**src/rtl/pc_sequencer.sv**
```systemverilog
// pc_sequencer: program counter register with next-PC selection, HALTED state,
// stall, configurable reset vector and call/return link handling.
// Optional build macro PC_RAS_EN adds a circular return-address stack with
// RAS_DEPTH entries. Without it, RET behaves as JREG and ras_miss is tied low.
module pc_sequencer #(
    parameter int                ADDR_W       = 32,
    parameter logic [ADDR_W-1:0] RESET_VECTOR = '0,
    parameter int                RAS_DEPTH    = 4
) (
    input  logic              clk,
    input  logic              RST,
    input  logic              stall,
    input  logic [2:0]        sel,
    input  logic [15:0]       immd16,
    input  logic [25:0]       immd26,
    input  logic [ADDR_W-1:0] reg_target,
    input  logic              resume,
    output logic [ADDR_W-1:0] pc,
    output logic [ADDR_W-1:0] pc_plus4,
    output logic [ADDR_W-1:0] link_addr,
    output logic              halted,
    output logic              ras_miss
);

    localparam logic [2:0] SEL_NEXT   = 3'd0;
    localparam logic [2:0] SEL_BRANCH = 3'd1;
    localparam logic [2:0] SEL_JUMP   = 3'd2;
    localparam logic [2:0] SEL_HALT   = 3'd3;
    localparam logic [2:0] SEL_JREG   = 3'd4;
    localparam logic [2:0] SEL_CALL   = 3'd5;
    localparam logic [2:0] SEL_RET    = 3'd6;

    typedef enum logic {S_RUN, S_HALTED} state_t;

    // Parameter sanity: the 28-bit jump field must fit, and the stack
    // pointer arithmetic relies on a power-of-two depth.
    if (ADDR_W < 28) begin : g_bad_addr_w
        $error("pc_sequencer: ADDR_W must be at least 28");
    end
    if (RAS_DEPTH < 2 || RAS_DEPTH > 16 || (RAS_DEPTH & (RAS_DEPTH - 1)) != 0) begin : g_bad_depth
        $error("pc_sequencer: RAS_DEPTH must be a power of two in 2..16");
    end

    state_t            state_q, state_d;
    logic [ADDR_W-1:0] pc_q, pc_d;
    logic [ADDR_W-1:0] link_q, link_d;
    logic [ADDR_W-1:0] br_off, jump_tgt, jreg_tgt;

`ifdef PC_RAS_EN
    localparam int PTR_W = $clog2(RAS_DEPTH);
    localparam int CNT_W = PTR_W + 1;

    // ras_top_q points at the next free slot; entries wrap so a push when
    // full silently overwrites the oldest link.
    logic [ADDR_W-1:0] ras_mem_q [RAS_DEPTH];
    logic [ADDR_W-1:0] ras_mem_d [RAS_DEPTH];
    logic [PTR_W-1:0]  ras_top_q, ras_top_d, ras_rd_idx;
    logic [CNT_W-1:0]  ras_cnt_q, ras_cnt_d;
    logic              ras_push, ras_pop;
    logic              ras_miss_q, ras_miss_d;
`endif

    // Target address candidates; all arithmetic wraps modulo 2^ADDR_W.
    always_comb begin
        pc_plus4  = pc_q + ADDR_W'(4);
        br_off    = {{(ADDR_W-18){immd16[15]}}, immd16, 2'b00};
        jump_tgt  = pc_q;
        jump_tgt[27:0] = {immd26, 2'b00};
        jreg_tgt  = reg_target;
        jreg_tgt[1:0]  = 2'b00;
    end

    // Next-state, next-PC and link selection; stall freezes everything.
    always_comb begin
        state_d = state_q;
        pc_d    = pc_q;
        link_d  = link_q;
`ifdef PC_RAS_EN
        ras_push   = 1'b0;
        ras_pop    = 1'b0;
        ras_miss_d = 1'b0;
`endif
        if (!stall) begin
            case (state_q)
                S_RUN: begin
                    case (sel)
                        SEL_BRANCH: pc_d = pc_plus4 + br_off;
                        SEL_JUMP:   pc_d = jump_tgt;
                        SEL_HALT:   state_d = S_HALTED;
                        SEL_JREG:   pc_d = jreg_tgt;
                        SEL_CALL: begin
                            pc_d   = jump_tgt;
                            link_d = pc_plus4;
`ifdef PC_RAS_EN
                            ras_push = 1'b1;
`endif
                        end
                        SEL_RET: begin
`ifdef PC_RAS_EN
                            if (ras_cnt_q != '0) begin
                                pc_d    = ras_mem_q[ras_rd_idx];
                                ras_pop = 1'b1;
                            end else begin
                                pc_d       = jreg_tgt;
                                ras_miss_d = 1'b1;
                            end
`else
                            pc_d = jreg_tgt;
`endif
                        end
                        default:    pc_d = pc_plus4;  // NEXT and reserved 7
                    endcase
                end
                S_HALTED: begin
                    if (resume) begin
                        pc_d    = pc_plus4;
                        state_d = S_RUN;
                    end
                end
                default: state_d = S_RUN;
            endcase
        end
    end

    // PC, link and FSM registers.
    always_ff @(posedge clk or posedge RST) begin
        if (RST) begin
            state_q <= S_RUN;
            pc_q    <= RESET_VECTOR;
            link_q  <= '0;
        end else begin
            state_q <= state_d;
            pc_q    <= pc_d;
            link_q  <= link_d;
        end
    end

`ifdef PC_RAS_EN
    // Stack pointer/count update; count saturates at RAS_DEPTH.
    always_comb begin
        ras_rd_idx = ras_top_q - PTR_W'(1);
        ras_mem_d  = ras_mem_q;
        ras_top_d  = ras_top_q;
        ras_cnt_d  = ras_cnt_q;
        if (ras_push) begin
            ras_mem_d[ras_top_q] = pc_plus4;
            ras_top_d = ras_top_q + PTR_W'(1);
            if (ras_cnt_q != CNT_W'(RAS_DEPTH)) ras_cnt_d = ras_cnt_q + CNT_W'(1);
        end else if (ras_pop) begin
            ras_top_d = ras_rd_idx;
            ras_cnt_d = ras_cnt_q - CNT_W'(1);
        end
    end

    // Stack storage and miss pulse; reset empties the stack with no miss.
    always_ff @(posedge clk or posedge RST) begin
        if (RST) begin
            for (int i = 0; i < RAS_DEPTH; i++) ras_mem_q[i] <= '0;
            ras_top_q  <= '0;
            ras_cnt_q  <= '0;
            ras_miss_q <= 1'b0;
        end else begin
            ras_mem_q  <= ras_mem_d;
            ras_top_q  <= ras_top_d;
            ras_cnt_q  <= ras_cnt_d;
            ras_miss_q <= ras_miss_d;
        end
    end

    assign ras_miss = ras_miss_q;
`else
    assign ras_miss = 1'b0;
`endif

    assign pc        = pc_q;
    assign link_addr = link_q;
    assign halted    = (state_q == S_HALTED);

endmodule
```
**config.mk**
```make
export PLATFORM = asap7
export DESIGN_NAME = pc_sequencer
export DESIGN_NICKNAME = d
export VERILOG_FILES = /design/src/rtl/pc_sequencer.sv
export SDC_FILE = /design/constraint.sdc
export NUM_CORES = 1
export LEC_CHECK = 0
export BUFFER_PORTS_ARGS = -buffer_cell BUFx2_ASAP7_75t_R
export CORE_MARGIN = 1.5
export CORE_UTILIZATION = 50
export CORNER = BC
export DETAILED_ROUTE_END_ITERATION = 10
export HOLD_SLACK_MARGIN = 6.0
export PLACE_DENSITY = 0.77
export SYNTH_ARGS = -nofsm -noshare
export SYNTH_HDL_FRONTEND = slang
export SYNTH_SLANG_ARGS = --single-unit
```
**constraint.sdc**
```tcl
# times in ps, capacitances in fF
create_clock -name clk -period 380 [get_ports clk]
set_clock_uncertainty 10 [all_clocks]
set_input_delay 0 -clock clk [delete_from_list [all_inputs] [get_ports clk]]
set_output_delay 0 -clock clk [all_outputs]
set_load 0.5 [all_outputs]
```
==> results of run 1 <==
## worst max-delay path: stages (launching register included)
cell and delay [ps]:
DFFASRHQNx1 47, BUFx3 20, XOR2x2 21, FAx1 26
FAx1 34, AND3x1 20, OR4x1 26, OA22x2 21
AO211x2 19, AO21x1 18, AO32x1 28, AO21x1 19
XNOR2x2 20, AND2x2 14, OA222x2 24
## registers in the layout, indices dropped and copies added, names as in the netlist
name / flops
link_addr: 30
halted: 1
pc: 30
## worst max path at each step
| stage | start | to |
|---|---|---|
| 6_report | pc[2] | pc[21] |
| 5_1_grt | pc[2] | pc[21] |
| 4_1_cts | pc[2] | pc[21] |
| 3_5_place_dp | pc[2] | pc[21] |
| 3_3_place_gp | pc[2] | pc[21] |
| 2_1_floorplan | pc[4] | pc[29] |
## layout by cell type (no fill, tap or decap), types with 28 or more instances in the layout
cell type,Yosys,routed
BUFx2,57,306
BUFx3,4,90
INVx1,85,82
AO21x1,70,70
DFFASRHQNx1,61,61
TIEHIx1,1,61
XNOR2x2,53,53
NOR2x1,39,37
OA21x2,36,36
AND2x2,35,35
AO221x1,31,31
AND3x1,30,30
OR3x1,29,28
## where the power goes
part           switching (mW)  total [mW]  leakage (nW)  internal [mW]
registers              0.0716       0.420          7.15          0.348
clock network           0.118       0.205          1.41         0.0872
logic                   0.655        1.45          68.7          0.794
total                   0.844        2.07          77.2           1.23
## cell type report
cell class	instances	area, µm²
tap	102	2.97
inverter	87	3.91
multi-input combinational	566	67.1
clock buffer	10	1.15
timing repair buffer	401	30.9
tie	68	2.97
fill	1035	60.2
clock inverter	6	1.04
sequential	61	23.1
## metal layers
layer	share of wire	track usage	wire length (µm)
M7	0	0	0
M6	0	0	0
M5	0.030	0.0256	96
M4	0.15	0.0445	475
M3	0.51	0.275	1610
M2	0.31	0.274	1000
## logic make-up after synthesis
kind of cell	count (synthesis)	synth area share
fa+ha+maj	6	0.00945
simple gates	245	0.239
flops	61	0.234
other cells	2	0.000885
compound gates	252	0.323
xor+xnor	63	0.103
buf+inv	152	0.0906
## per-stage QoR
step | cells | setup slack [ps] | hold WS [ps] | setup TNS, ps
after CTS | 1288 | -2.54 | 6.23 | -2.54
final | 1301 | -2.00 | 6.03 | -2.00
after global routing | 1301 | -12.8 | 6.96 | -62.6
after detailed placement | 1133 | -3.53 | 20.3 | -3.53
after global placement | 1133 | 1.42 | 20.6 | 0
after floorplan | 847 | -19.0 | 4.19 | -63.9
## synthesized netlist by cell type, types with 21 or more instances
| cell type | number |
|---|---|
| AND2x2 | 35 |
| OA21x2 | 36 |
| OR3x1 | 29 |
| AND3x1 | 30 |
| OR2x2 | 21 |
| OR4x1 | 26 |
| NOR2x1 | 39 |
| BUFx2 | 57 |
| AO21x1 | 70 |
| DFFASRHQNx1 | 61 |
| XNOR2x2 | 53 |
| AO221x1 | 31 |
| INVx1 | 85 |
## repair_timing
action                                 CTS  global route
setup buffers                            2            13
hold buffers                           137             1
gates resized for setup                  0             9
endpoints found under the hold margin  102             1
pin swaps                               18            35
setup endpoints to repair                6            22
==> qor_table.md, run 1 <==
| Item | Value | Unit |
|:---|:---|:---|
| Pre-Repair DR Iteration Count | 6 | - |
| Post-synthesis sequential area ratio | 0.234 | - |
| Type of destination of the critical path | flop | - |
| DR DRC count | 0 | - |
| Hold WC Path Type | input pin to async pin | - |
| Clk root buf | BUFx4 | - |
| Count of nets after finishing | 1277 | - |
| Depth of the worst register-to-register path | 14 | - |
| Final weighted congestion of routability-driven global placement | 0.631 | - |
| Final critical-path share of the clock period | 1.01 | - |
| Die boundary height | 17.1 | µm |
| Arrival time at the worst endpoint | 408 | ps |
| Failing checks | setup timing | - |
| Via count of the first global-routing pass | 8933 | - |
| Fmax | 2620 | MHz |
| Placed Area | 119 | µm² |
| Share of cells above drive strength 1 | 0.541 | - |
| Dominant cell type by area after synthesis | DFFASRHQNx1 | - |
| Synth-to-Final Area Change | 34.8 | % |
| Fraction of registers with async set or reset after synthesis | 1.00 | - |
| Wire length of the first global-routing pass | 4690 | µm |
| Final setup viols | 1 | - |
| Crit path launch type | flop | - |
| Number of library cell types mapped by synthesis | 49 | - |
| WL per Instance | 2.45 | µm |
| # diodes | 0 | - |
| Setup slack of the most critical reg-to-reg path | -2 | ps |
| Slew Limit Fails | 0 | - |
| TritonCTS clock tree | built | - |
| Worst voltage drop across the vdd grid | 4.08 | mV |
| Clk slew on worst S/H paths | 19 | ps |
| Final hold violation count | 0 | - |
| Final period demand of the worst path | 382 | ps |
| Final Util | 0.689 | - |
| Number of buffers inserted during clock tree synthesis | 9 | - |
| Average size of a mapped cell | 0.126 | µm² |
| Number of storage elements in the synthesis netlist | 61 | - |
| Residual overflow from global routing | 0 | - |
| Post-DP HPWL | 2300 | µm |
| Vias | 9997 | - |
| Data required time of the worst path | 406 | ps |
| Non-Filler Cell Area, Final | 133 | µm² |
| Most frequently used flop master after synthesis | DFFASRHQNx1 | - |
| Number of buffers inserted by port buffering | 169 | - |
| Vias/cell | 7.68 | - |
| Crit Reg-Reg Endpoint | pc[21] | - |
| Status | complete, but fails checks | - |
| Total length of routed wires | 3180 | µm |
| Number of routed nets with antenna violations | 0 | - |
| CTS max path bufs | 2 | - |
| Starting Density | 0.511 | - |
| Count of mapped cells out of synthesis | 781 | - |
| Power Density | 15600 | mW/mm² |
| IO Pins | 179 | - |
| Worst flop-to-flop path startpoint | pc[2] | - |
| CORE AREA | 193 | µm² |
| Drt first-iter violations | 308 | - |
| Crit Path Class | flop to flop | - |
| Worst setup slack after layout | -2.00 | ps |
| Insertion delay of the later-clocked pin in the worst-skew pair | 50 | ps |
| Rel. slew slack | 0.262 | - |
| Cell Area, Synth | 98.8 | µm² |
| Total of max-cap violations | 0 | - |
| Floorplan die area | 291 | µm² |
| Die boundary width | 17.1 | µm |
| Unrepaired setup endpoints after global routing | true | - |
| Max FO, Critical Path | 5 | - |
| Total leakage power | 77.2 | nW |
| Worst slew pin tran | 236 | ps |
| Overall power after layout | 2.07 | mW |
| Synth warn | 1 | - |
| TritonCTS sink count | 61 | - |
| CTS H-tree lvls | 3 | - |
| Yosys top cell area share | 0.234 | - |
| Floorplan row count | 51 | - |
| Pin count of the biggest net entering global routing | 62 | - |
| Combined global-route utilization of all metal layers | 0.128 | - |
| Cell types with the largest area share after synthesis | DFFASRHQNx1 (23%), XNOR2x2 (8.6%), AO21x1 (6.2%), AO221x1 (4.6%), BUFx2 (4.2%) | - |
Note: power is estimated with default switching activity, not from simulation.
==> run 2, diff against run 1 <==
Settings changed: CTS_BUF_LIST set to BUFx4_ASAP7_75t_R BUFx8_ASAP7_75t_R, PLACE_DENSITY 0.77 to 0.74.
Clock period 380 ps to 470 ps, I/O delays scaled along.
==> run 2 against run 1 <==
Net effect: the flow now finishes without violations; die area stayed put; global-route usage shrank 0.90 points; register-to-register slack gained 30 ps; routed wire length is 9.1% lower; combinational power shrank 30%; critical path depth is the same; total power down 26%; sequential power decreased by 13%; largest power group unchanged.
==> qor_table.md, run 2 (synthesized netlist as in run 1, its figures left out) <==
| Item | Value | Unit | vs previous |
|:---|:---|:---|:---|
| FILL cells | 1100 | - | +6.3% |
| Start point of the worst hold path | reg_target[25] | - |  |
| CTS H-tree lvls | 3 | - | unchanged |
| Hold EP | pc[25] | - |  |
| Combined global-route utilization of all metal layers | 0.119 | - | -0.00904 |
| Type of destination of the critical path | flop | - |  |
| Total leakage power | 68.0 | nW | -12% |
| Clk root buf | BUFx4 | - |  |
| Fmax | 2260 | MHz | -14% |
| Share of cells above drive strength 1 | 0.493 | - | -0.0481 |
| Max FO, Critical Path | 8 | - | +3 |
| Synth-to-Final Area Change | 25.1 | % |  |
| DR DRC count | 0 | - | unchanged |
| Number of buffers inserted during clock tree synthesis | 9 | - | unchanged |
| Final setup viols | 0 | - | -1 |
| Rel. slew slack | 0.303 | - | +0.0409 |
| Total length of routed wires | 2890 | µm | -9.1% |
| Worst flop-to-flop path startpoint | pc[3] | - |  |
| Residual overflow from global routing | 0 | - | unchanged |
| Final period demand of the worst path | 442 | ps | +60.4 ps |
| WL per Instance | 2.40 | µm | -1.9% |
| Combined area of the multi-input logic cells | 66.6 | µm² | -0.65% |
| Insertion delay of the later-clocked pin in the worst-skew pair | 48 | ps | -2 ps |
| Pin count of the biggest net entering global routing | 62 | - | unchanged |
| Floorplan die area | 291 | µm² | unchanged |
| Drt first-iter violations | 267 | - | -13% |
| Worst hold path stage count | 6 | - |  |
| Post-DP HPWL | 2120 | µm | -7.7% |
| CTS max path bufs | 2 | - | unchanged |
| Power Density | 12400 | mW/mm² | -21% |
| Final weighted congestion of routability-driven global placement | 0.597 | - | -5.5% |
| Starting Density | 0.511 | - | unchanged |
| TritonCTS sink count | 61 | - | unchanged |
| Number of buffers inserted by port buffering | 169 | - | unchanged |
| Data required time of the worst path | 495 | ps | +89 ps |
| Die boundary height | 17.1 | µm | unchanged |
| Die boundary width | 17.1 | µm | unchanged |
| Vias | 9331 | - | -6.7% |
| Worst-case setup slack after placement | 45.7 | ps | +49.2 ps |
| Count of nets after finishing | 1181 | - | -7.5% |
| Wire length of the first global-routing pass | 4430 | µm | -5.5% |
| Status | completed | - |  |
| Floorplan row count | 51 | - | unchanged |
| Depth of the worst register-to-register path | 14 | - | unchanged |
| Final hold violation count | 0 | - | unchanged |
| IO Pins | 179 | - | unchanged |
| Most used cells in the layout excluding fill and tap cells | BUFx2 (294), INVx1 (84), AO21x1 (70), DFFASRHQNx1 (61), TIEHIx1 (61) | - |  |
| Hold WC Path Type | input pin to flop | - |  |
| Setup slack of the most critical reg-to-reg path | 28 | ps | +30 ps |
| Hold slack final | 7.95 | ps | +1.92 ps |
| # resized after CTS | 0 | - | unchanged |
| TritonCTS clock tree | built | - |  |
| Worst slew pin tran | 223 | ps | -13.1 ps |
| Final Util | 0.639 | - | -0.0496 |
| Unrepaired setup endpoints after global routing | false | - |  |
| Leading cell type in the layout, fill and taps excluded | BUFx2 | - |  |
| Crit Path Class | flop to flop | - |  |
| Pre-Repair DR Iteration Count | 4 | - | -2 |
| Setup_tns | 0 | ps | +2.00 ps |
| Via count of the first global-routing pass | 8542 | - | -4.4% |
| Slew Limit Fails | 0 | - | unchanged |
| Footprint of the flip-flops and latches | 23.1 | µm² | unchanged |
| CORE AREA | 193 | µm² | unchanged |
| Arrival time at the worst endpoint | 468 | ps | +59 ps |
| Number of routed nets with antenna violations | 0 | - | unchanged |
| Crit path launch type | flop | - |  |
| Final critical-path share of the clock period | 0.941 | - | -0.0639 |
| Vias/cell | 7.74 | - | +0.77% |
| Worst voltage drop across the vdd grid | 2.83 | mV | -31% |
| Total of max-cap violations | 0 | - | unchanged |
| Worst setup slack after layout | 27.6 | ps | +29.6 ps |
| # diodes | 0 | - | unchanged |
| Crit Reg-Reg Endpoint | pc[27] | - |  |
| Clk slew on worst S/H paths | 18 | ps | about the same |
-- run 2: area by class of cell --
| type | instances | area share |
|---|---|---|
| timing repair buffer | 305 | 0.182 |
| clock inverter | 7 | 0.00484 |
| tie | 68 | 0.0241 |
| clock buffer | 9 | 0.00743 |
| tap | 102 | 0.0241 |
| inverter | 87 | 0.0314 |
| multi-input combinational | 566 | 0.539 |
| sequential | 61 | 0.187 |
-- run 2: repair_timing --
item                      CTS  global route
setup buffers               0             0
hold endpoints to repair  102             0
hold buffers              125             0
-- run 2: power breakdown --
| part | switching, mW | internal [mW] |
|---|---|---|
| logic | 0.465 | 0.553 |
| registers | 0.0842 | 0.282 |
| clock network | 0.0887 | 0.0550 |
-- run 2: layer usage --
layer	track usage	routed length [µm]	vias up
M1	-	-	3404
M2	0.272	1020	5038
M3	0.237	1360	757
M4	0.0360	386	132
M5	0.0355	127	0
M6	0	0	0
M7	0	0	-
-- run 2: through the flow --
stage | total power [mW] | instance area, µm² | cells
after floorplan | 1.13 | 102 | 847
after global placement | 1.33 | 113 | 1064
after detailed placement | 1.34 | 113 | 1064
after CTS | 1.53 | 124 | 1205
after global routing | 1.58 | 124 | 1205
final | 1.53 | 124 | 1205
-- run 2: critical path: stages (launching register included) --
cell and delay (ps):
DFFASRHQNx1 64, OR5x1 42, OR3x1 39, OR4x1 52
NOR2x1 24, OR2x2 26, INVx3 12, OR2x2 23
OR2x2 19, OA21x2 17, OAI22x1 17, XNOR2x2 27
AND2x2 14, OA222x2 25, BUFx2 13
-- run 2: worst max path at each step --
stage | cells after the start | slack, ps | start | to
floorplan | 15 | 65 | pc[4] | pc[27]
global placement | 12 | 48 | pc[3] | pc[27]
detailed placement | 12 | 46 | pc[3] | pc[27]
CTS | 13 | 31 | pc[3] | pc[27]
global route | 14 | 15 | pc[3] | pc[27]
finish | 14 | 28 | pc[3] | pc[27]
